===== src/rtl/adc_pkg.sv =====
// adc_pkg: shared FSM states, default timing and channel helper for the ADC0809 scanner
package adc_pkg;
  localparam int DEF_CLK_DIV = 25;
  localparam int DEF_START_W = 5;
  localparam int DEF_OE_W = 4;
  localparam int DEF_EOC_TIMEOUT = 4000;
  localparam int ADDR_W = 3;
  typedef enum logic [2:0] {IDLE, SETUP, STRT, WAIT_LO, WAIT_HI, READ, NEXT} state_t;
  // first set bit of m at or above from, wrapping; bits above NUM_CH are zero so mod-8 wrap is exact
  function automatic logic [ADDR_W-1:0] pick(input logic [7:0] m, input logic [ADDR_W-1:0] from);
    logic [ADDR_W-1:0] r;
    logic f;
    r = '0;
    f = 1'b0;
    for (int i = 0; i < 8; i++) begin
      logic [ADDR_W-1:0] c;
      c = from + ADDR_W'(i);
      if (!f && m[c]) begin
        r = c;
        f = 1'b1;
      end
    end
    return r;
  endfunction
endpackage


===== src/rtl/adc_scan_ctrl_if.sv =====
// adc_scan_ctrl_if: ADC0809 pin bundle between scan controller (master) and converter (slave)
interface adc_scan_ctrl_if;
  import adc_pkg::*;
  logic ad_clk;
  logic ale;
  logic start;
  logic [ADDR_W-1:0] addr;
  logic OE;
  logic EOC;
  logic [7:0] D;
  modport master (output ad_clk, ale, start, addr, OE, input EOC, D);
  modport slave (input ad_clk, ale, start, addr, OE, output EOC, D);
endinterface


===== src/rtl/adc_clk_div.sv =====
// adc_clk_div: free-running ADC conversion clock, toggles every CLK_DIV sys_clk cycles
module adc_clk_div import adc_pkg::*; #(
  parameter int CLK_DIV = DEF_CLK_DIV
) (
  input  logic sys_clk,
  input  logic rst_n,
  output logic ad_clk
);
  localparam int W = $clog2(CLK_DIV + 1);
  logic [W-1:0] cnt;
  always_ff @(posedge sys_clk or negedge rst_n)
    if (!rst_n) begin
      cnt <= '0;
      ad_clk <= 1'b0;
    end else if (cnt == W'(CLK_DIV - 1)) begin
      cnt <= '0;
      ad_clk <= ~ad_clk;
    end else begin
      cnt <= cnt + 1'b1;
    end
endmodule


===== src/rtl/adc_scan_ctrl.sv =====
// adc_scan_ctrl: round-robin ADC0809 channel scanner with EOC timeout recovery
module adc_scan_ctrl import adc_pkg::*; #(
  parameter int NUM_CH = 8,
  parameter int CLK_DIV = DEF_CLK_DIV,
  parameter int START_W = DEF_START_W,
  parameter int OE_W = DEF_OE_W,
  parameter int EOC_TIMEOUT = DEF_EOC_TIMEOUT
) (
  input  logic sys_clk,
  input  logic rst_n,
  input  logic en,
  input  logic [NUM_CH-1:0] ch_mask,
  adc_scan_ctrl_if.master adc,
  output logic [7:0] sample_data,
  output logic [ADDR_W-1:0] sample_ch,
  output logic sample_valid,
  output logic timeout_err,
  output logic busy
);
  localparam int CW = $clog2(EOC_TIMEOUT + START_W + OE_W + 1);
  state_t state, state_n;
  logic [CW-1:0] cnt;
  logic [1:0] eoc_s;
  logic eoc, expired, waiting, cap, to;
  logic [ADDR_W-1:0] sel;
  adc_clk_div #(.CLK_DIV(CLK_DIV)) u_div (.sys_clk(sys_clk), .rst_n(rst_n), .ad_clk(adc.ad_clk));
  assign eoc = eoc_s[1];
  assign expired = cnt == CW'(EOC_TIMEOUT - 1);
  assign waiting = state == WAIT_LO || state == WAIT_HI;
  assign to = waiting && state_n == NEXT;
  assign cap = state == READ && state_n == NEXT;
  assign sel = pick(8'(ch_mask), state == IDLE ? '0 : adc.addr + ADDR_W'(1));
  always_comb begin
    state_n = state;
    case (state)
      IDLE:    state_n = en && |ch_mask ? SETUP : IDLE;
      SETUP:   state_n = STRT;
      STRT:    state_n = cnt == CW'(START_W - 1) ? WAIT_LO : STRT;
      WAIT_LO: state_n = !eoc ? WAIT_HI : expired ? NEXT : WAIT_LO;
      WAIT_HI: state_n = eoc ? READ : expired ? NEXT : WAIT_HI;
      READ:    state_n = cnt == CW'(OE_W - 1) ? NEXT : READ;
      NEXT:    state_n = en && |ch_mask ? SETUP : IDLE;
      default: state_n = IDLE;
    endcase
  end
  // strobes are registered from the next state so they line up with the state they describe
  always_ff @(posedge sys_clk or negedge rst_n)
    if (!rst_n) begin
      state <= IDLE;
      cnt <= '0;
      eoc_s <= '0;
      adc.ale <= 1'b0;
      adc.start <= 1'b0;
      adc.OE <= 1'b0;
      adc.addr <= '0;
      busy <= 1'b0;
      sample_valid <= 1'b0;
      timeout_err <= 1'b0;
      sample_data <= '0;
      sample_ch <= '0;
    end else begin
      eoc_s <= {eoc_s[0], adc.EOC};
      state <= state_n;
      cnt <= state_n != state ? '0 : cnt + 1'b1;
      adc.ale <= state_n == STRT;
      adc.start <= state_n == STRT;
      adc.OE <= state_n == READ;
      busy <= state_n != IDLE;
      sample_valid <= cap;
      timeout_err <= to;
      if (state_n == SETUP) adc.addr <= sel;
      if (cap) begin
        sample_data <= adc.D;
        sample_ch <= adc.addr;
      end
    end
endmodule

===== src/flat_wrapper.sv =====
// flat-port wrapper written by rule: the top's interface ports become plain ports
module adc_scan_ctrl_flat import adc_pkg::*;
#(
  parameter int NUM_CH = 8,
  parameter int CLK_DIV = DEF_CLK_DIV,
  parameter int START_W = DEF_START_W,
  parameter int OE_W = DEF_OE_W,
  parameter int EOC_TIMEOUT = DEF_EOC_TIMEOUT
)
  (sys_clk, rst_n, en, ch_mask, sample_data, sample_ch, sample_valid, timeout_err, busy, adc_ad_clk, adc_ale, adc_start, adc_addr, adc_OE, adc_EOC, adc_D);
  adc_scan_ctrl_if adc_i ();
  input  logic sys_clk;
  input  logic rst_n;
  input  logic en;
  input  logic [NUM_CH-1:0] ch_mask;
  output logic [7:0] sample_data;
  output logic [ADDR_W-1:0] sample_ch;
  output logic sample_valid;
  output logic timeout_err;
  output logic busy;
  output wire logic [$bits(adc_i.ad_clk)-1:0] adc_ad_clk;
  output wire logic [$bits(adc_i.ale)-1:0] adc_ale;
  output wire logic [$bits(adc_i.start)-1:0] adc_start;
  output wire logic [$bits(adc_i.addr)-1:0] adc_addr;
  output wire logic [$bits(adc_i.OE)-1:0] adc_OE;
  input wire logic [$bits(adc_i.EOC)-1:0] adc_EOC;
  input wire logic [$bits(adc_i.D)-1:0] adc_D;
  assign adc_ad_clk = adc_i.ad_clk;
  assign adc_ale = adc_i.ale;
  assign adc_start = adc_i.start;
  assign adc_addr = adc_i.addr;
  assign adc_OE = adc_i.OE;
  assign adc_i.EOC = adc_EOC;
  assign adc_i.D = adc_D;
  adc_scan_ctrl #(.NUM_CH(NUM_CH), .CLK_DIV(CLK_DIV), .START_W(START_W), .OE_W(OE_W), .EOC_TIMEOUT(EOC_TIMEOUT)) u_core (.sys_clk(sys_clk), .rst_n(rst_n), .en(en), .ch_mask(ch_mask), .adc(adc_i), .sample_data(sample_data), .sample_ch(sample_ch), .sample_valid(sample_valid), .timeout_err(timeout_err), .busy(busy));
endmodule

===== config.mk =====
export PLATFORM = ihp-sg13g2
export DESIGN_NAME = adc_scan_ctrl_flat
export DESIGN_NICKNAME = d
export VERILOG_FILES = /design/src/rtl/adc_pkg.sv /design/src/rtl/adc_scan_ctrl_if.sv /design/src/rtl/adc_clk_div.sv /design/src/rtl/adc_scan_ctrl.sv /design/src/flat_wrapper.sv
export SDC_FILE = /design/constraint.sdc
export NUM_CORES = 1
export LEC_CHECK = 0
export BUFFER_PORTS_ARGS = -buffer_cell sg13g2_buf_4
export CAP_MARGIN = 10
export CORE_ASPECT_RATIO = 0.7
export CORE_MARGIN = 20
export CORE_UTILIZATION = 55
export DETAILED_ROUTE_END_ITERATION = 10
export PLACE_DENSITY = 0.75
export SYNTH_ARGS = -nofsm -noshare
export SYNTH_HDL_FRONTEND = slang
export SYNTH_SLANG_ARGS = --single-unit

===== constraint.sdc =====
create_clock -name sys_clk -period 2.1 [get_ports sys_clk]
set_input_delay 0.21 -clock sys_clk [delete_from_list [all_inputs] [get_ports sys_clk]]
set_output_delay 0.21 -clock sys_clk [all_outputs]
set_load 0.05 [all_outputs]

===== ihp-sg13g2_excerpts/config.mk =====
# Excerpt of ihp-sg13g2/config.mk
# A value set with ?= is a default, which the design's own settings replace.
export DONT_USE_CELLS += \
sg13g2_lgcp_1 \
sg13g2_sighold \
sg13g2_slgcp_1 \
sg13g2_dfrbp_2
export MIN_ROUTING_LAYER    ?= Metal2
export MAX_ROUTING_LAYER    ?= Metal5

===== ihp-sg13g2_excerpts/tech.lef =====
# Excerpt of ihp-sg13g2/lef/sg13g2_tech.lef
LAYER Metal2
  TYPE ROUTING ;
  DIRECTION VERTICAL ;
  PITCH 0.48 ;
  WIDTH 0.20 ;
END Metal2
LAYER Metal3
  TYPE ROUTING ;
  DIRECTION HORIZONTAL ;
  PITCH 0.42 ;
  WIDTH 0.20 ;
END Metal3
LAYER Metal4
  TYPE ROUTING ;
  DIRECTION VERTICAL ;
  PITCH 0.48 ;
  WIDTH 0.20 ;
END Metal4
LAYER Metal5
  TYPE ROUTING ;
  DIRECTION HORIZONTAL ;
  PITCH 0.42 ;
  WIDTH 0.20 ;
END Metal5
# Excerpt of ihp-sg13g2/lef/sg13g2_stdcell.lef
SITE CoreSite
  CLASS CORE ;
  SIZE 0.48 BY 3.78 ;
END CoreSite

===== ihp-sg13g2_excerpts/setRC.tcl =====
# Excerpt of ihp-sg13g2/setRC.tcl
# kohm/um and pF/um, for estimates until the routed wires are extracted.
set_layer_rc -layer Metal2 -resistance 2.53519E-03 -capacitance 1.69121E-04
set_layer_rc -layer Metal3 -resistance 1.54329E-03 -capacitance 1.82832E-04
set_layer_rc -layer Metal4 -resistance 6.31424E-04 -capacitance 1.66454E-04
set_layer_rc -layer Metal5 -resistance 6.84051E-04 -capacitance 8.57431E-05
set_wire_rc -signal -resistance 2.07259E-03 -capacitance 1.73072E-04
set_wire_rc -clock -resistance 2.48603E-03 -capacitance 1.44812E-04

===== ihp-sg13g2_excerpts/cells.lib =====
/* Parts of the Liberty data used for synthesis and timing (excerpt, values as in the source).
   Cells: for some kinds of gate, the type with the most total area after synthesis of run 1. Some
   cells of the worst setup path after synthesis of run 1 are included. Delay tables are given for
   some arcs of that path. Other cells, attributes and tables are omitted. */
/* ihp-sg13g2/lib/sg13g2_stdcell_typ_1p20V_25C.lib */
library (sg13g2_stdcell_typ_1p20V_25C) {
  delay_model : table_lookup;
  capacitive_load_unit (1,pf);
  leakage_power_unit : "1pW";
  time_unit : "1ns";
  voltage_unit : "1V";
  nom_temperature : 25;
  nom_voltage : 1.2;
  operating_conditions (sg13g2_stdcell_typ_1p20V_25C) {
    process : 1;
    temperature : 25;
    voltage : 1.2;
  }
  lu_table_template (TIMING_DELAY_7x7ds1) {
    variable_1 : input_net_transition;
    variable_2 : total_output_net_capacitance;
  }
  cell (sg13g2_buf_1) {
    area : 7.2576;
    pin (X) {
      direction : "output";
      function : "A";
      timing () {
        related_pin : "A";
        timing_sense : positive_unate;
        timing_type : combinational;
        cell_rise (TIMING_DELAY_7x7ds1) {
          index_1 ("0.0186, 0.0966, 0.174, 0.3294, 0.6408, 1.263, 2.5074");
          index_2 ("0.001, 0.0234, 0.039, 0.0648, 0.108, 0.18, 0.3");
          values ( \
            "0.0497009, 0.115315, 0.158891, 0.230819, 0.350969, 0.551218, 0.884669", \
            "0.0829743, 0.149228, 0.192875, 0.26469, 0.385024, 0.585176, 0.91895", \
            "0.103788, 0.170779, 0.214343, 0.286279, 0.406452, 0.606907, 0.940268", \
            "0.132908, 0.202704, 0.246186, 0.317797, 0.437829, 0.63809, 0.971759", \
            "0.172056, 0.249008, 0.292117, 0.363637, 0.483223, 0.683356, 1.01661", \
            "0.224761, 0.315172, 0.358203, 0.429152, 0.5489, 0.747993, 1.08054", \
            "0.295565, 0.406667, 0.45348, 0.525325, 0.64542, 0.845755, 1.1786" \
          );
        }
      }
    }
    pin (A) {
      direction : "input";
      capacitance : 0.00226339;
      rise_capacitance : 0.00229273;
      fall_capacitance : 0.00223405;
    }
  }
  cell (sg13g2_dfrbpq_1) {
    area : 48.9888;
    cell_leakage_power : 510.516;
    pin (Q) {
      direction : "output";
      function : "IQ";
    }
    pin (CLK) {
      direction : "input";
      capacitance : 0.00276968;
      rise_capacitance : 0.00296935;
      fall_capacitance : 0.00253673;
    }
    pin (D) {
      direction : "input";
      capacitance : 0.00141962;
      rise_capacitance : 0.00140953;
      fall_capacitance : 0.00142972;
    }
    pin (RESET_B) {
      direction : "input";
      capacitance : 0.00508666;
      rise_capacitance : 0.00509659;
      fall_capacitance : 0.00507838;
    }
    ff (IQ,IQN) {
      clear : "RESET_B'";
      clocked_on : "CLK";
      next_state : "D";
    }
  }
  cell (sg13g2_mux2_1) {
    area : 18.144;
    cell_leakage_power : 246.339;
    pin (X) {
      direction : "output";
      function : "(!S*A0)+(S*A1)";
    }
    pin (A0) {
      direction : "input";
      capacitance : 0.00278055;
      rise_capacitance : 0.00282301;
      fall_capacitance : 0.00273808;
    }
    pin (A1) {
      direction : "input";
      capacitance : 0.00288461;
      rise_capacitance : 0.0029269;
      fall_capacitance : 0.00284232;
    }
    pin (S) {
      direction : "input";
      capacitance : 0.00505031;
      rise_capacitance : 0.00509659;
      fall_capacitance : 0.00500403;
    }
  }
  cell (sg13g2_nand2b_1) {
    area : 9.072;
    pin (Y) {
      direction : "output";
      function : "!(!A_N*B)";
      timing () {
        related_pin : "B";
        timing_sense : negative_unate;
        timing_type : combinational;
        cell_rise (TIMING_DELAY_7x7ds1) {
          index_1 ("0.0186, 0.0966, 0.174, 0.3294, 0.6408, 1.263, 2.5074");
          index_2 ("0.001, 0.0234, 0.039, 0.0648, 0.108, 0.18, 0.3");
          values ( \
            "0.0261567, 0.0904872, 0.133911, 0.205497, 0.325273, 0.524883, 0.85685", \
            "0.0523392, 0.133828, 0.178331, 0.250164, 0.369948, 0.569893, 0.901993", \
            "0.0661732, 0.168479, 0.217948, 0.292339, 0.412477, 0.611799, 0.94405", \
            "0.0846568, 0.222798, 0.284512, 0.370442, 0.498059, 0.700032, 1.03219", \
            "0.107456, 0.302077, 0.38495, 0.496777, 0.649932, 0.870633, 1.21111", \
            "0.133244, 0.404969, 0.52356, 0.674861, 0.878904, 1.1514, 1.53669", \
            "0.157814, 0.532113, 0.700797, 0.920418, 1.20266, 1.57268, 2.06406" \
          );
        }
      }
    }
    pin (A_N) {
      direction : "input";
      capacitance : 0.00224218;
      rise_capacitance : 0.0022721;
      fall_capacitance : 0.00221226;
    }
    pin (B) {
      direction : "input";
      capacitance : 0.00302537;
      rise_capacitance : 0.00314371;
      fall_capacitance : 0.00290704;
    }
  }
  cell (sg13g2_nor2_1) {
    area : 7.2576;
    cell_leakage_power : 82.9235;
    pin (Y) {
      direction : "output";
      function : "!(A+B)";
    }
    pin (A) {
      direction : "input";
      capacitance : 0.00304068;
      rise_capacitance : 0.00301218;
      fall_capacitance : 0.00306918;
    }
    pin (B) {
      direction : "input";
      capacitance : 0.00291906;
      rise_capacitance : 0.00299277;
      fall_capacitance : 0.00284534;
    }
  }
  cell (sg13g2_xnor2_1) {
    area : 14.5152;
    cell_leakage_power : 194.767;
    pin (Y) {
      direction : "output";
      function : "!(A^B)";
    }
    pin (A) {
      direction : "input";
      capacitance : 0.00562179;
      rise_capacitance : 0.00565498;
      fall_capacitance : 0.0055886;
    }
    pin (B) {
      direction : "input";
      capacitance : 0.00508831;
      rise_capacitance : 0.00510961;
      fall_capacitance : 0.00506701;
    }
  }
}

; ---- Word-level counts from Yosys, hierarchy flattened
; Cells that the tools add are included.
; Widths: inputs -> output; s select.
[classes]
eq_ne = 15
n_addsub = 10
mux = 42
reduce_logical = 22
bitwise_logic = 1
n_lt_le_gt_ge = 8
[op_table]
columns = operator, count
row1 = $mux 3, 12
row2 = $lt 3x4->1 const B, 8
row3 = $bmux 1 s3, 8
row4 = $pmux 3 s6, 1
row5 = $mux 1, 17
row6 = $eq 3x3->1 const B, 5
row7 = $add 12x1->12 const B, 1
row8 = $add 3x3->3 const B, 4
row9 = $eq 12x12->1 const B, 1
row10 = $eq 12x2->1 const B, 1
row11 = $eq 12x3->1 const B, 1
row12 = $mux 12, 1
row13 = $logic_and 1x1->1, 10
row14 = $eq 3x2->1 const B, 3
row15 = $reduce_or 8->1, 1
row16 = $logic_not 1->1, 7
row17 = $add 3x1->3 const B, 2
row18 = $add 3x2->3 const B, 2
row19 = $eq 3x1->1 const B, 2
row20 = $add 5x1->5 const B, 1
row21 = $eq 5x5->1 const B, 1
row22 = $mux 5, 1
row23 = $mux 2, 2
row24 = $logic_not 3->1, 1
row25 = 5 further kinds, 5
[totals]
out_inout_bits = 21
inputBits = 20
ff_bits = 42
wordCells = 111

; ---- Longest topological paths before layout
; Gate-level depths: netlist of run 1.
[depth]
word_depth = 26
depth_mapped = 11
depth_no_buf = 9

; ---- Cells and area by module
; A second synthesis of run 1 with hierarchy kept.
[hier_totals]
cells_unflattened = 366
hier_area_um2 = 5276.0
[by_module_without_submodules]
columns = mod, instances, area_each_um2, seq_area_each_um2, cells_per_inst
row1 = adc_scan_ctrl, 1, 4780.7, 1763.6, 340
row2 = adc_clk_div, 1, 495.3, 293.9, 26

; ---- Worst setup path after synthesis of run 1
; OpenSTA, ideal clock, no wires.
[synth_timing]
kind = register -> register
from = register u_core.adc.addr[0] (netlist name)
to = register u_core.adc.addr[1] (netlist name)
path_stages_with_launch = 11
setup_slack_ns = 0.314
required_ns = 1.973
arrival_time_ns = 1.658
setup_time_ns = 0.127
path_buffers = 2
period_less_slack_ns = 1.786
cell_sequence = dfrbpq_1 buf_2 buf_1 nor2b_1 a221oi_1 mux4_1 nand3_1 or4_1 nand2b_1 a21oi_1 a22oi_1
[synth_between]
elab_chain_cells = 26
word_cells_on_any_way = 54
cone_classes = add/sub: 8 / mux: 32 / reduce/logical: 14
[synth_rtl]
columns = element, line_no
row1 = $add 3x1->3 *, adc_scan_ctrl.sv:32  ; assign sel = pick(8'(ch_mask), state == IDLE ? '0 : adc.addr + ADDR_W'(1));
row2 = $mux 3 *, adc_scan_ctrl.sv:32
row3 = branches (longest 23 deep; another with $add 3x1->3), --
row4 = $mux 3 *, adc_pkg.sv:18  ; if (!f && m[c]) begin
; Mark *: on every way between the ends. The select of a mux whose other input is x is not followed.
; A chain may end at the register's enable or synchronous reset.

; ---- Worst setup path after layout of run 1
[layout_timing]
from = register u_core.state[1]
to = register u_core.adc.addr[1] (netlist name)
[layout_between]
elab_chain_cells = 26
word_cells_on_any_way = 63
cone_classes = add/sub: 7 / eq/ne: 7 / mux: 33 / reduce/logical: 16
[layout_rtl]
columns = element, line_no
row1 = "start, declared", adc_scan_ctrl.sv:21  ; state_t state, state_n;
row2 = "start signal, assigned", adc_scan_ctrl.sv:63  ; state <= state_n;
row3 = branches (longest 26 deep; another with $add 3x1->3), --
; Parallel ways; which one is timed is not known. The select of a mux whose other input is x is not followed.

; ---- The excerpt's cells in the synthesized netlist of run 1
[synth_cells_by_type]
columns = cell_type, count, area_um2
row1 = dfrbpq_1, 42, 2057.5
row2 = nor2_1, 36, 261.3
row3 = mux2_1, 13, 235.9
row4 = xnor2_1, 13, 188.7
row5 = nand2b_1, 13, 117.9
row6 = buf_1, 8, 58.1
row7 = other types (23), 194, 1964.7
row8 = all cells, 319, 4884.0

; ---- Worst setup path after synthesis of run 1, arc by arc
; OpenSTA, ideal clock, no wires.
[synth_launch]
kind = register -> register
launch_clk_at_ns = 0.0000
[synth_path_arcs]
columns = cell_type, pins, edges, input_slew_ns, fanout, load_pF, cell_delay_ns
row1 = dfrbpq_1, CLK->Q, rise->rise, 0.0000, 2, 0.0527, 0.2938
row2 = buf_2, A->X, rise->rise, 0.2204, 6, 0.0191, 0.1574
row3 = buf_1, A->X, rise->rise, 0.0569, 10, 0.0312, 0.1537
row4 = nor2b_1, A->Y, rise->fall, 0.1351, 2, 0.0059, 0.0681
row5 = a221oi_1, A2->Y, fall->rise, 0.0470, 3, 0.0088, 0.1991
row6 = mux4_1, A2->X, rise->rise, 0.1794, 4, 0.0116, 0.2448
row7 = nand3_1, B->Y, rise->fall, 0.0701, 3, 0.0090, 0.1208
row8 = or4_1, A->X, fall->fall, 0.1190, 3, 0.0086, 0.2476
row9 = nand2b_1, B->Y, fall->rise, 0.0602, 1, 0.0031, 0.0470
row10 = a21oi_1, A2->Y, rise->fall, 0.0356, 1, 0.0029, 0.0582
row11 = a22oi_1, B1->Y, fall->rise, 0.0404, 1, 0.0014, 0.0680
[synth_path_end]
arrival_time_ns = 1.6585
required_ns = 1.9727
setup_slack_ns = 0.3142

==> impl_metrics.yaml, run 1 <==
yosys:
  syn-cell-area_sq_um: 4880
  synth_fp_nets: 339
  synth.top_cell.area_share: 0.421
  synth.largest_area_cell: "dfrbpq_1"
  synth-xor-area-share: 0.0594
  synth.distinct_cells: 29
  synth_comb_area_leader: "simple AND/OR/NAND/NOR gates"
  ys_ff_latch: 42
  yosysSeqAreaShare: 0.421
  synth_area_leaders: "dfrbpq_1 (42%), nor2_1 (5.3%), mux2_1 (4.8%), xnor2_1 (3.9%), a221oi_1 (3.6%)"
  synth_compound_area_frac: 0.137
  synthSimpleGateAreaFrac: 0.269
  yosys_warnings: 1
  syn_inst: 319
  synthMuxAreaShare: 0.0717
  avgSynthCellArea_sq_um: 15.3
detailed_routing:
  drt-vias-per-instance: 6.60
  drt-wirelength-per-cell_um: 25.7
  drc_errors: 0
  initialDrtViolationCount: 105
  wl_metal4_um: 304
  wl_mm: 10.0
  wl_metal3_mm: 5.64
  metal2Wirelength_mm: 4.08
  drtPass1Iterations: 4
  dr_total_vias: 2579
  drtAntennaViolNets: 0
global_routing:
  grt_pass1_vias: 2637
  use_metal2: 0.150
  grt_pass1_wl_mm: 15.9
  globalRoute.totalOverflow: 0
  grt_usage: 0.0761
  grtUsagemetal4: 0
  metal3_usage: 0.153
  antenna_found_initial: 0
  grt_max_degree: 9
  busiest_layer: "Metal3"
power_and_ir_drop:
  p_leak_nw: 208
  power.switching_mw: 1.43
  clkPwrFrac: 0.099
  pwr-share-seq: 0.364
  p_per_area_nw_per_um2: 619
  report.power.total_mw: 3.55
  swShare: 0.404
  max-vdd-ir-drop_mv: 11.4
  intPower_mw: 2.12
  p_comb_frac: 0.537
sta:
  hold_violations: 0
  rsz0062_at_grt: "no"
  relSlewSlack: 0.871
  timing.setup.tns_ns: 0
  clock_skew_ns: 0.00811
  timing.final.ws_setup_ns: 0.107
  worst_pin_slew_ns: 0.324
  final-setup-viol-count: 0
  layout_min_cycle_time_ns: 1.99
  clock.fmax_mhz: 502
  finalCritPeriodShare: 0.949
  drv_slew: 0
  drv_fanout: 0
clocking:
  cts_made_buffers: 9
  cts.sinks: 42
  cts_setup_buffers: 0
  holdBufCountCts: 0
  clk_pin_slew_ns: 0.04
  clockBufferDepth: 2
  cts_tree: "done"
  insertion_delay_ns: 0.22
  htreeDepth: 3
  cts_resized: 0
  clockRootBuffer: "buf_4"
run_status:
  status: "complete, no violations"
floorplanning:
  io_pins: 41
  start_util: 0.575
  taps: 0
  dieArea_sq_um: 18100
  core_area_sq_um: 8490
  fp-row-count: 20
  die_w_um: 153
  die_h_um: 119
finish:
  diodes: 0
  nNetsFinal: 407
  finalNonFillerCells: 391
  nFillCells: 417
  area_growth_pct: 17.3
  utilization: 0.675
  layout-drive-gt1-share: 0.130
placed_design:
  pre_cts_ws_ns: 0.109
  hpwlAfterDp_mm: 7.88
  port_buffers: 40
  dp_cells: 370
  place.gp.congestion: 0.555
job:
  cap_violations: 0
critical_path:
  cp-end-kind: "flip-flop"
  slowest_delay_ns: 0.29
  crit_top_cell: "a22oi_1"
  worstSetupPathType: "flip-flop to flip-flop"
  cp_cell_sequence: "or3_1 -> a221oi_1 -> a22oi_1 -> o21ai_1 -> nand3_1 -> or4_1 -> nand2b_1 -> a21oi_1 -> a22oi_1"
  crit_fanout: 7
  crit_arrival_ns: 2.09
  crit_buf_inv: 0
  critical-path-top-delay-family: "compound AO/OA/AOI/OAI gates"
  startpoint_type: "flip-flop"
  slowest_stage: "a221oi_1"
  critPathRequiredTime_ns: 2.19
hold_path:
  hp-class: "primary input to flip-flop"
-- per-stage QoR --
step	area, sq um	hold WS (ns)
after global routing	5730	0.0455
final	5730	0.0766
after floorplan	4880	0.184
after CTS	5690	0.0625
after detailed placement	5520	0.184
after global placement	5520	0.186
-- sequential cells by signal (all words and copies together) (netlist names) --
signal / cells
u_core.timeout_err: 1
u_core.adc.addr: 3
u_core.eoc_s: 2
u_core.cnt: 12
u_core.adc.ale: 1
u_core.sample_data: 8
u_core.u_div.cnt: 5
u_core.sample_valid: 1
u_core.sample_ch: 3
u_core.busy: 1
u_core.adc.OE: 1
u_core.u_div.ad_clk: 1
u_core.state: 3
-- cells by family (layout without fill, tap and decap cells) --
| logic type | count (synthesis) | after routing |
|---|---|---|
| flip-flops | 42 | 42 |
| AND/OR/NAND/NOR | 149 | 149 |
| multiplexers | 16 | 16 |
| XOR/XNOR | 20 | 20 |
| buffers and inverters | 29 | 101 |
| AO/OA/AOI/OAI | 63 | 63 |
-- Yosys cell counts --
master	count
dfrbpq_1	42
nor2_1	36
nand2_1	21
a21oi_1	19
o21ai_1	19
inv_1	15
nand3_1	15
nor2b_1	15
and2_1	14
mux2_1	13
nand2b_1	13
xnor2_1	13
a221oi_1	12
nor3_1	12
a22oi_1	9
buf_1	8
nor4_1	7
xor2_1	7
a21o_1	4
and4_1	4
buf_2	4
nand4_1	4
mux4_1	3
or2_1	3
buf_4	2
nand3b_1	2
nor3_2	1
or3_1	1
or4_1	1
-- per-layer routing --
metal / share of wire / vias up
Metal2: 0.41 / 1201
Metal3: 0.56 / 73
Metal1: - / 1301
Metal4: 0.030 / 4
Metal5: 0.0027 / -
-- cells in the final DEF, fill, tap and decap left out, drive strengths merged, types with 4 or more instances in the layout --
cell type  netlist  layout
a21oi           19      19
xnor2           13      13
nor2            36      36
nand4            4       4
nor4             7       7
mux2            13      13
inv             15      21
nand2           21      21
nand2b          13      13
a22oi            9       9
xor2             7       7
nand3           15      15
dfrbpq          42      42
and4             4       4
buf             14      80
nor2b           15      15
and2            14      14
a21o             4       4
a221oi          12      12
o21ai           19      19
nor3            13      13
-- power by group through the flow --
stage / sequential, mW / clock, mW / combinational [mW]
2_1_floorplan: 1.37 / 0 / 1.29
3_3_place_gp: 1.30 / 0 / 1.83
3_5_place_dp: 1.30 / 0 / 1.82
4_1_cts: 1.29 / 0.360 / 1.83
5_1_grt: 1.30 / 0.393 / 2.03
6_report: 1.29 / 0.350 / 1.91
-- layout make-up --
class,count,area [sq um],share of cell area
multi-input combinational,248,2620,0.457
clock buffer,9,131,0.0228
inverter,15,81.6,0.0142
sequential,42,2060,0.359
timing repair buffer,71,807,0.141
clock inverter,6,32.7,0.00570
-- final timing paths --
check	startpoint	to	slack, ns	cells past startpoint
setup / recovery	u_core.state[1]	u_core.adc.addr[1]	0.11	9
hold / removal	adc_EOC	u_core.eoc_s[0]	0.08	1
setup reg to reg	u_core.state[1]	u_core.adc.addr[1]	0.11	9
hold reg to reg	u_core.eoc_s[0]	u_core.eoc_s[1]	0.19	0
max in group asynchronous	rst_n	u_core.cnt[7]	1.42	3
min in group asynchronous	rst_n	u_core.adc.ale	0.19	1
(Power assumes the default switching activity.)
==> run 2, diff against run 1 <==
Settings changed: ABC_CLOCK_PERIOD_IN_PS set to 2100, REMOVE_ABC_BUFFERS set to 1.
==> run 2 against run 1 <==
  * Sequential share of layout area is 0.12 points lower
  * Design area is 0.35% higher
  * Clock skew is 0.0034 ns lower
  * Worst hold slack worse by 0.0083 ns
  * Non-clock buffer count is 1 higher
  * Cell count is 0.26% higher
  * Global-route usage is 0.18 points lower
  * Critical endpoint is now u_core.adc.addr[2]
==> impl_metrics.yaml, run 2 (synthesized netlist as in run 1, its figures left out) <==
floorplanning:
  io_pins: 41
  core_area_sq_um: 8490
  die_w_um: 153
  start_util: 0.575
  taps: 0
  fp-row-count: 20
  die_h_um: 119
  dieArea_sq_um: 18100
sta:
  worst_pin_slew_ns: 0.357
  clock.fmax_mhz: 488
  hold_violations: 0
  final-setup-viol-count: 0
  drv_fanout: 0
  relSlewSlack: 0.858
  clock_skew_ns: 0.00471
  finalCritPeriodShare: 0.976
  layout_min_cycle_time_ns: 2.05
  drv_slew: 0
critical_path:
  r2r_start: "u_core.state[1]"
  ff2ff_path_depth: 11
  r2r_end: "u_core.adc.addr[2]"
  startpoint_type: "flip-flop"
  slowest_delay_ns: 0.28
  crit_fanout: 7
  slowest_stage: "a22oi_1"
  crit_top_cell: "a21oi_1"
  worstSetupPathType: "flip-flop to flip-flop"
  r2r_slack_ns: 0.05
  crit_arrival_ns: 2.15
  critPathRequiredTime_ns: 2.20
  cp-end-kind: "flip-flop"
  cp_cell_sequence: "or3_2 -> buf_2 -> buf_1 -> a21oi_1 -> o21ai_1 -> a22oi_1 -> nand2_1 -> or4_1 -> nand3_1 -> a21oi_1 -> a21oi_1"
global_routing:
  grt_pass1_vias: 2536
  antenna_found_initial: 0
  grt_pass1_wl_mm: 15.2
  grt_max_degree: 9
  grt_usage: 0.0743
  globalRoute.totalOverflow: 0
detailed_routing:
  drtAntennaViolNets: 0
  drt-wirelength-per-cell_um: 25.4
  dr_total_vias: 2592
  drtPass1Iterations: 4
  drt-vias-per-instance: 6.61
  initialDrtViolationCount: 93
  drc_errors: 0
  wl_mm: 9.97
clocking:
  clockBufferDepth: 2
  insertion_delay_ns: 0.23
  htreeDepth: 3
  clk_pin_slew_ns: 0.05
  cts_tree: "done"
  cts.sinks: 42
  cts_made_buffers: 9
  clockRootBuffer: "buf_4"
finish:
  regMostFlops: "u_core.cnt"
  layout_common_cells: "buf_4 (50), dfrbpq_1 (42), nor2_1 (36)"
  largest_reg_flops: 12
  finalNonFillerCells: 392
  diodes: 0
  area_growth_pct: 17.8
  postLayoutCellArea_sq_um: 5750
  layout-drive-gt1-share: 0.140
  final_common_cell: "buf_4"
  reg.largest.list: "u_core.cnt: 12 flops, u_core.sample_data: 8 flops, u_core.u_div.cnt: 5 flops"
  nNetsFinal: 408
hold_path:
  min-delay-start: "adc_EOC"
  min_to: "u_core.eoc_s[0]"
  holdPathStages: 1
  hp-class: "primary input to flip-flop"
placed_design:
  hpwlAfterDp_mm: 7.85
  dp_cells: 371
  port_buffers: 40
  place_area_sq_um: 5540
  place.gp.congestion: 0.550
job:
  cap_violations: 0
power_and_ir_drop:
  p_per_area_nw_per_um2: 622
  max-vdd-ir-drop_mv: 4.95
  p_leak_nw: 204
run_status:
  status: "complete, no violations"
run 2: cell types whose count changed in the layout (fill, tap and decap cells not counted), sizes merged:
| cell | change |
|---|---|
| buf | +1 |
run 2: worst max-delay path by stage:
stage | to | slack (ns) | cells past startpoint | startpoint
floorplan | u_core.adc.addr[1] | 0.25 | 9 | u_core.adc.addr[0]
global placement | u_core.adc.addr[2] | 0.11 | 10 | u_core.state[1]
detailed placement | u_core.adc.addr[1] | 0.11 | 11 | u_core.state[1]
finish | u_core.adc.addr[2] | 0.05 | 11 | u_core.state[1]
CTS | u_core.adc.addr[2] | 0.08 | 11 | u_core.state[1]
global route | u_core.adc.addr[1] | -0.06 | 11 | u_core.state[1]
run 2: final cells by class:
type,instances,area (sq um)
Clock buffer,9,131
Clock inverter,6,32.7
Fill cell,416,2740
Inverter,15,81.6
Multi-Input combinational cell,248,2620
Sequential cell,42,2060
Timing Repair Buffer,72,826
run 2: stage by stage:
step	TNS, ns	worst slack, ns	power (mW)	utilization	hold slack (ns)
2_1_floorplan	0	0.246	2.59	-	0.184
3_3_place_gp	0	0.114	3.14	0.653	0.184
3_5_place_dp	0	0.113	3.14	0.653	0.189
4_1_cts	0	0.0849	3.49	0.672	0.0576
5_1_grt	-0.150	-0.0580	3.77	0.677	0.0333
6_report	0	0.0500	3.58	0.677	0.0683
run 2: worst max-delay path, delay by kind of cell (launching register included):
kind / cells / cell delay [ns]
AOI/OAI and AO/OA: 5 / 0.70
DFF: 1 / 0.25
and+or+nand+nor: 4 / 0.69
buffers and inverters: 2 / 0.27
run 2: report_power, final:
part / internal, mW / switching (mW) / total, mW
clock: 0.166 / 0.182 / 0.348
combinational: 0.777 / 1.18 / 1.96
sequential: 1.21 / 0.0638 / 1.28
total: 2.16 / 1.42 / 3.58
run 2: layer usage:
layer / GRT usage / wire (um) / part of all wire
Metal3: 0.138 / 5100 / 0.51
Metal2: 0.157 / 4300 / 0.43
Metal4: 0.000775 / 441 / 0.044
Metal5: 0.00329 / 133 / 0.013
run 2: what timing repair did:
| item | CTS | global route |
|---|---|---|
| endpoints found under the setup margin | 0 | 3 |
| setup buffers | 0 | 6 |
| resized for setup | 0 | 1 |
| hold buffers | 0 | 0 |
==> run 3, diff against run 2 <==
Settings changed: ABC_AREA set to 1, PLACE_DENSITY 0.75 to 0.76.
==> run 3 against run 2 <==
  * Register-to-register slack improved by 0.16 ns
  * Worst setup slack improved by 0.16 ns
  * Largest cell class is now registers
  * Global-route usage fell by 0.56 points
==> impl_metrics.yaml, run 3 <==
run_status:
  status: "complete, no violations"
clocking:
  cts_made_buffers: 9
  clk_pin_slew_ns: 0.04
  insertion_delay_ns: 0.22
  cts_resized: 0
  clockRootBuffer: "buf_4"
  holdBufCountCts: 0
  cts_setup_buffers: 0
  htreeDepth: 3
  cts.sinks: 42
  clockBufferDepth: 2
  cts_tree: "done"
floorplanning:
  fp-row-count: 18
  start_util: 0.604
  die_w_um: 146
  core_area_sq_um: 7220
  taps: 0
  die_h_um: 114
  dieArea_sq_um: 16800
  io_pins: 41
power_and_ir_drop:
  p_leak_nw: 161
  max-vdd-ir-drop_mv: 42.4
  p_per_area_nw_per_um2: 664
global_routing:
  antenna_found_initial: 0
  globalRoute.totalOverflow: 0
  grt_pass1_wl_mm: 12.8
  grt_max_degree: 9
  grt_pass1_vias: 2240
  grt_usage: 0.0688
finish:
  layout-drive-gt1-share: 0.193
  regMostFlops: "u_core.cnt"
  nNetsFinal: 383
  largest_reg_flops: 12
  reg.largest.list: "u_core.cnt: 12 flops, u_core.sample_data: 8 flops, u_core.u_div.cnt: 5 flops"
  postLayoutCellArea_sq_um: 5130
  diodes: 0
  nFillCells: 351
  final_common_cell: "buf_4"
  area_growth_pct: 17.9
  layout_common_cells: "buf_4 (49), nand2_1 (48), dfrbpq_1 (42)"
sta:
  drv_slew: 0
  rsz0062_at_grt: "no"
  relSlewSlack: 0.849
  drv_fanout: 0
  clock.fmax_mhz: 530
  finalCritPeriodShare: 0.898
  final-setup-viol-count: 0
  timing.setup.tns_ns: 0
  clock_skew_ns: 0.00387
  layout_min_cycle_time_ns: 1.89
  timing.final.ws_setup_ns: 0.214
  hold_violations: 0
  worst_pin_slew_ns: 0.377
yosys:
  synthMostInstantiatedCell: "nand2_1"
  synth_ff_type: "dfrbpq_1"
  yosysSeqAreaShare: 0.472
  synth.largest_area_cell: "dfrbpq_1"
  synth_area_leaders: "dfrbpq_1 (47%), nand3_1 (8.5%), nand2_1 (8.0%), nor2_1 (6.3%), inv_1 (4.4%)"
  syn-cell-area_sq_um: 4360
  ys_top_cells_by_count: "nand2_1 (48), dfrbpq_1 (42), nand3_1 (41)"
  yosys_warnings: 1
  synth.distinct_cells: 27
  syn_inst: 305
  synth.top_cell.area_share: 0.472
  ys_ff_latch: 42
  avgSynthCellArea_sq_um: 14.3
detailed_routing:
  drtAntennaViolNets: 0
  drt-wirelength-per-cell_um: 21.7
  dr_total_vias: 2123
  wl_metal4_um: 79
  drtPass1Iterations: 4
  maxUsedRoutingLayer: "Metal5"
  wl_mm: 7.98
  drt-vias-per-instance: 5.78
  initialDrtViolationCount: 73
  metal2Wirelength_mm: 3.30
  wl_metal3_mm: 4.59
  drc_errors: 0
critical_path:
  critPathRequiredTime_ns: 2.21
  cp-end-kind: "flip-flop"
  slowest_stage: "dfrbpq_1"
  crit_buf_inv: 3
  worstSetupPathType: "flip-flop to flip-flop"
  critical-path-top-delay-family: "simple AND/OR/NAND/NOR gates"
  crit_arrival_ns: 1.99
  crit_fanout: 7
  slowest_delay_ns: 0.26
  startpoint_type: "flip-flop"
  cp_cell_sequence: "inv_4 -> nand2_2 -> nand2_2 -> buf_1 -> nand2_2 -> nand3_1 -> nand2_1 -> nor2_1 -> nor2_1 -> nand3_1 -> nor2_2 -> nand3_1 -> nand2_1 -> inv_1 -> nand2_1 -> nand3_1 -> nand2_1"
hold_path:
  hp-class: "primary input to flip-flop"
placed_design:
  pre_cts_ws_ns: 0.274
  hpwlAfterDp_mm: 6.73
  port_buffers: 40
  place.gp.congestion: 0.575
  place_area_sq_um: 4970
job:
  cap_violations: 0
run 3: cell families after synthesis:
| group | count (synthesis) | synth area share |
|---|---|---|
| AOI/OAI and AO/OA | 16 | 0.0354 |
| xor gates and xnor gates | 7 | 0.0233 |
| buffers and inverters | 45 | 0.0658 |
| DFF | 42 | 0.472 |
| muxes | 8 | 0.0333 |
| and+or+nand+nor | 187 | 0.370 |
run 3: path summary, 6_finish.rpt:
check                           slack [ns]             endpoint       startpoint  cells past startpoint
worst min-delay path                  0.07      u_core.eoc_s[0]          adc_EOC                      1
worst min register to register        0.19      u_core.eoc_s[1]  u_core.eoc_s[0]                      0
max in group asynchronous             1.40  u_core.u_div.cnt[3]            rst_n                      3
worst max-delay path                  0.21   u_core.adc.addr[0]  u_core.state[2]                     17
worst max register to register        0.21   u_core.adc.addr[0]  u_core.state[2]                     17
min in group asynchronous             0.19      u_core.state[2]            rst_n                      1
run 3: stage by stage:
step	total power, mW	hold WS [ns]	utilization	instances
floorplan	2.55	0.184	-	300
global placement	3.02	0.184	0.689	352
detailed placement	3.03	0.186	0.689	352
CTS	3.37	0.0587	0.711	367
global route	3.61	0.0394	0.711	367
finish	3.41	0.0733	0.711	367
run 3: where the power goes:
part           internal, mW  total (mW)  switching, mW
registers              1.23        1.31         0.0760
clock network         0.166       0.337          0.171
logic                 0.605        1.76           1.16
run 3: final cells by class:
class	count	area, sq um	share of cell area
Clock buffer	9	131	0.0254
Inverter	40	234	0.0456
Clock inverter	6	32.7	0.00636
Timing Repair Buffer	52	668	0.130
Multi-Input combinational cell	218	2010	0.392
Sequential cell	42	2060	0.401
run 3: layer usage:
metal / vias to the layer above / track usage
Metal5: - / 0
Metal4: 2 / 0
Metal3: 21 / 0.140
Metal2: 952 / 0.133
Metal1: 1148 / -
run 3: worst reg2reg max path, stage by stage (launching register included):
cell and delay [ns]:
dfrbpq_1 0.26, inv_4 0.05, nand2_2 0.06, nand2_2 0.15, buf_1 0.16, nand2_2 0.06, nand3_1 0.16, nand2_1 0.09
nor2_1 0.06, nor2_1 0.12, nand3_1 0.15, nor2_2 0.08, nand3_1 0.11, nand2_1 0.08, inv_1 0.04, nand2_1 0.03
nand3_1 0.07, nand2_1 0.04
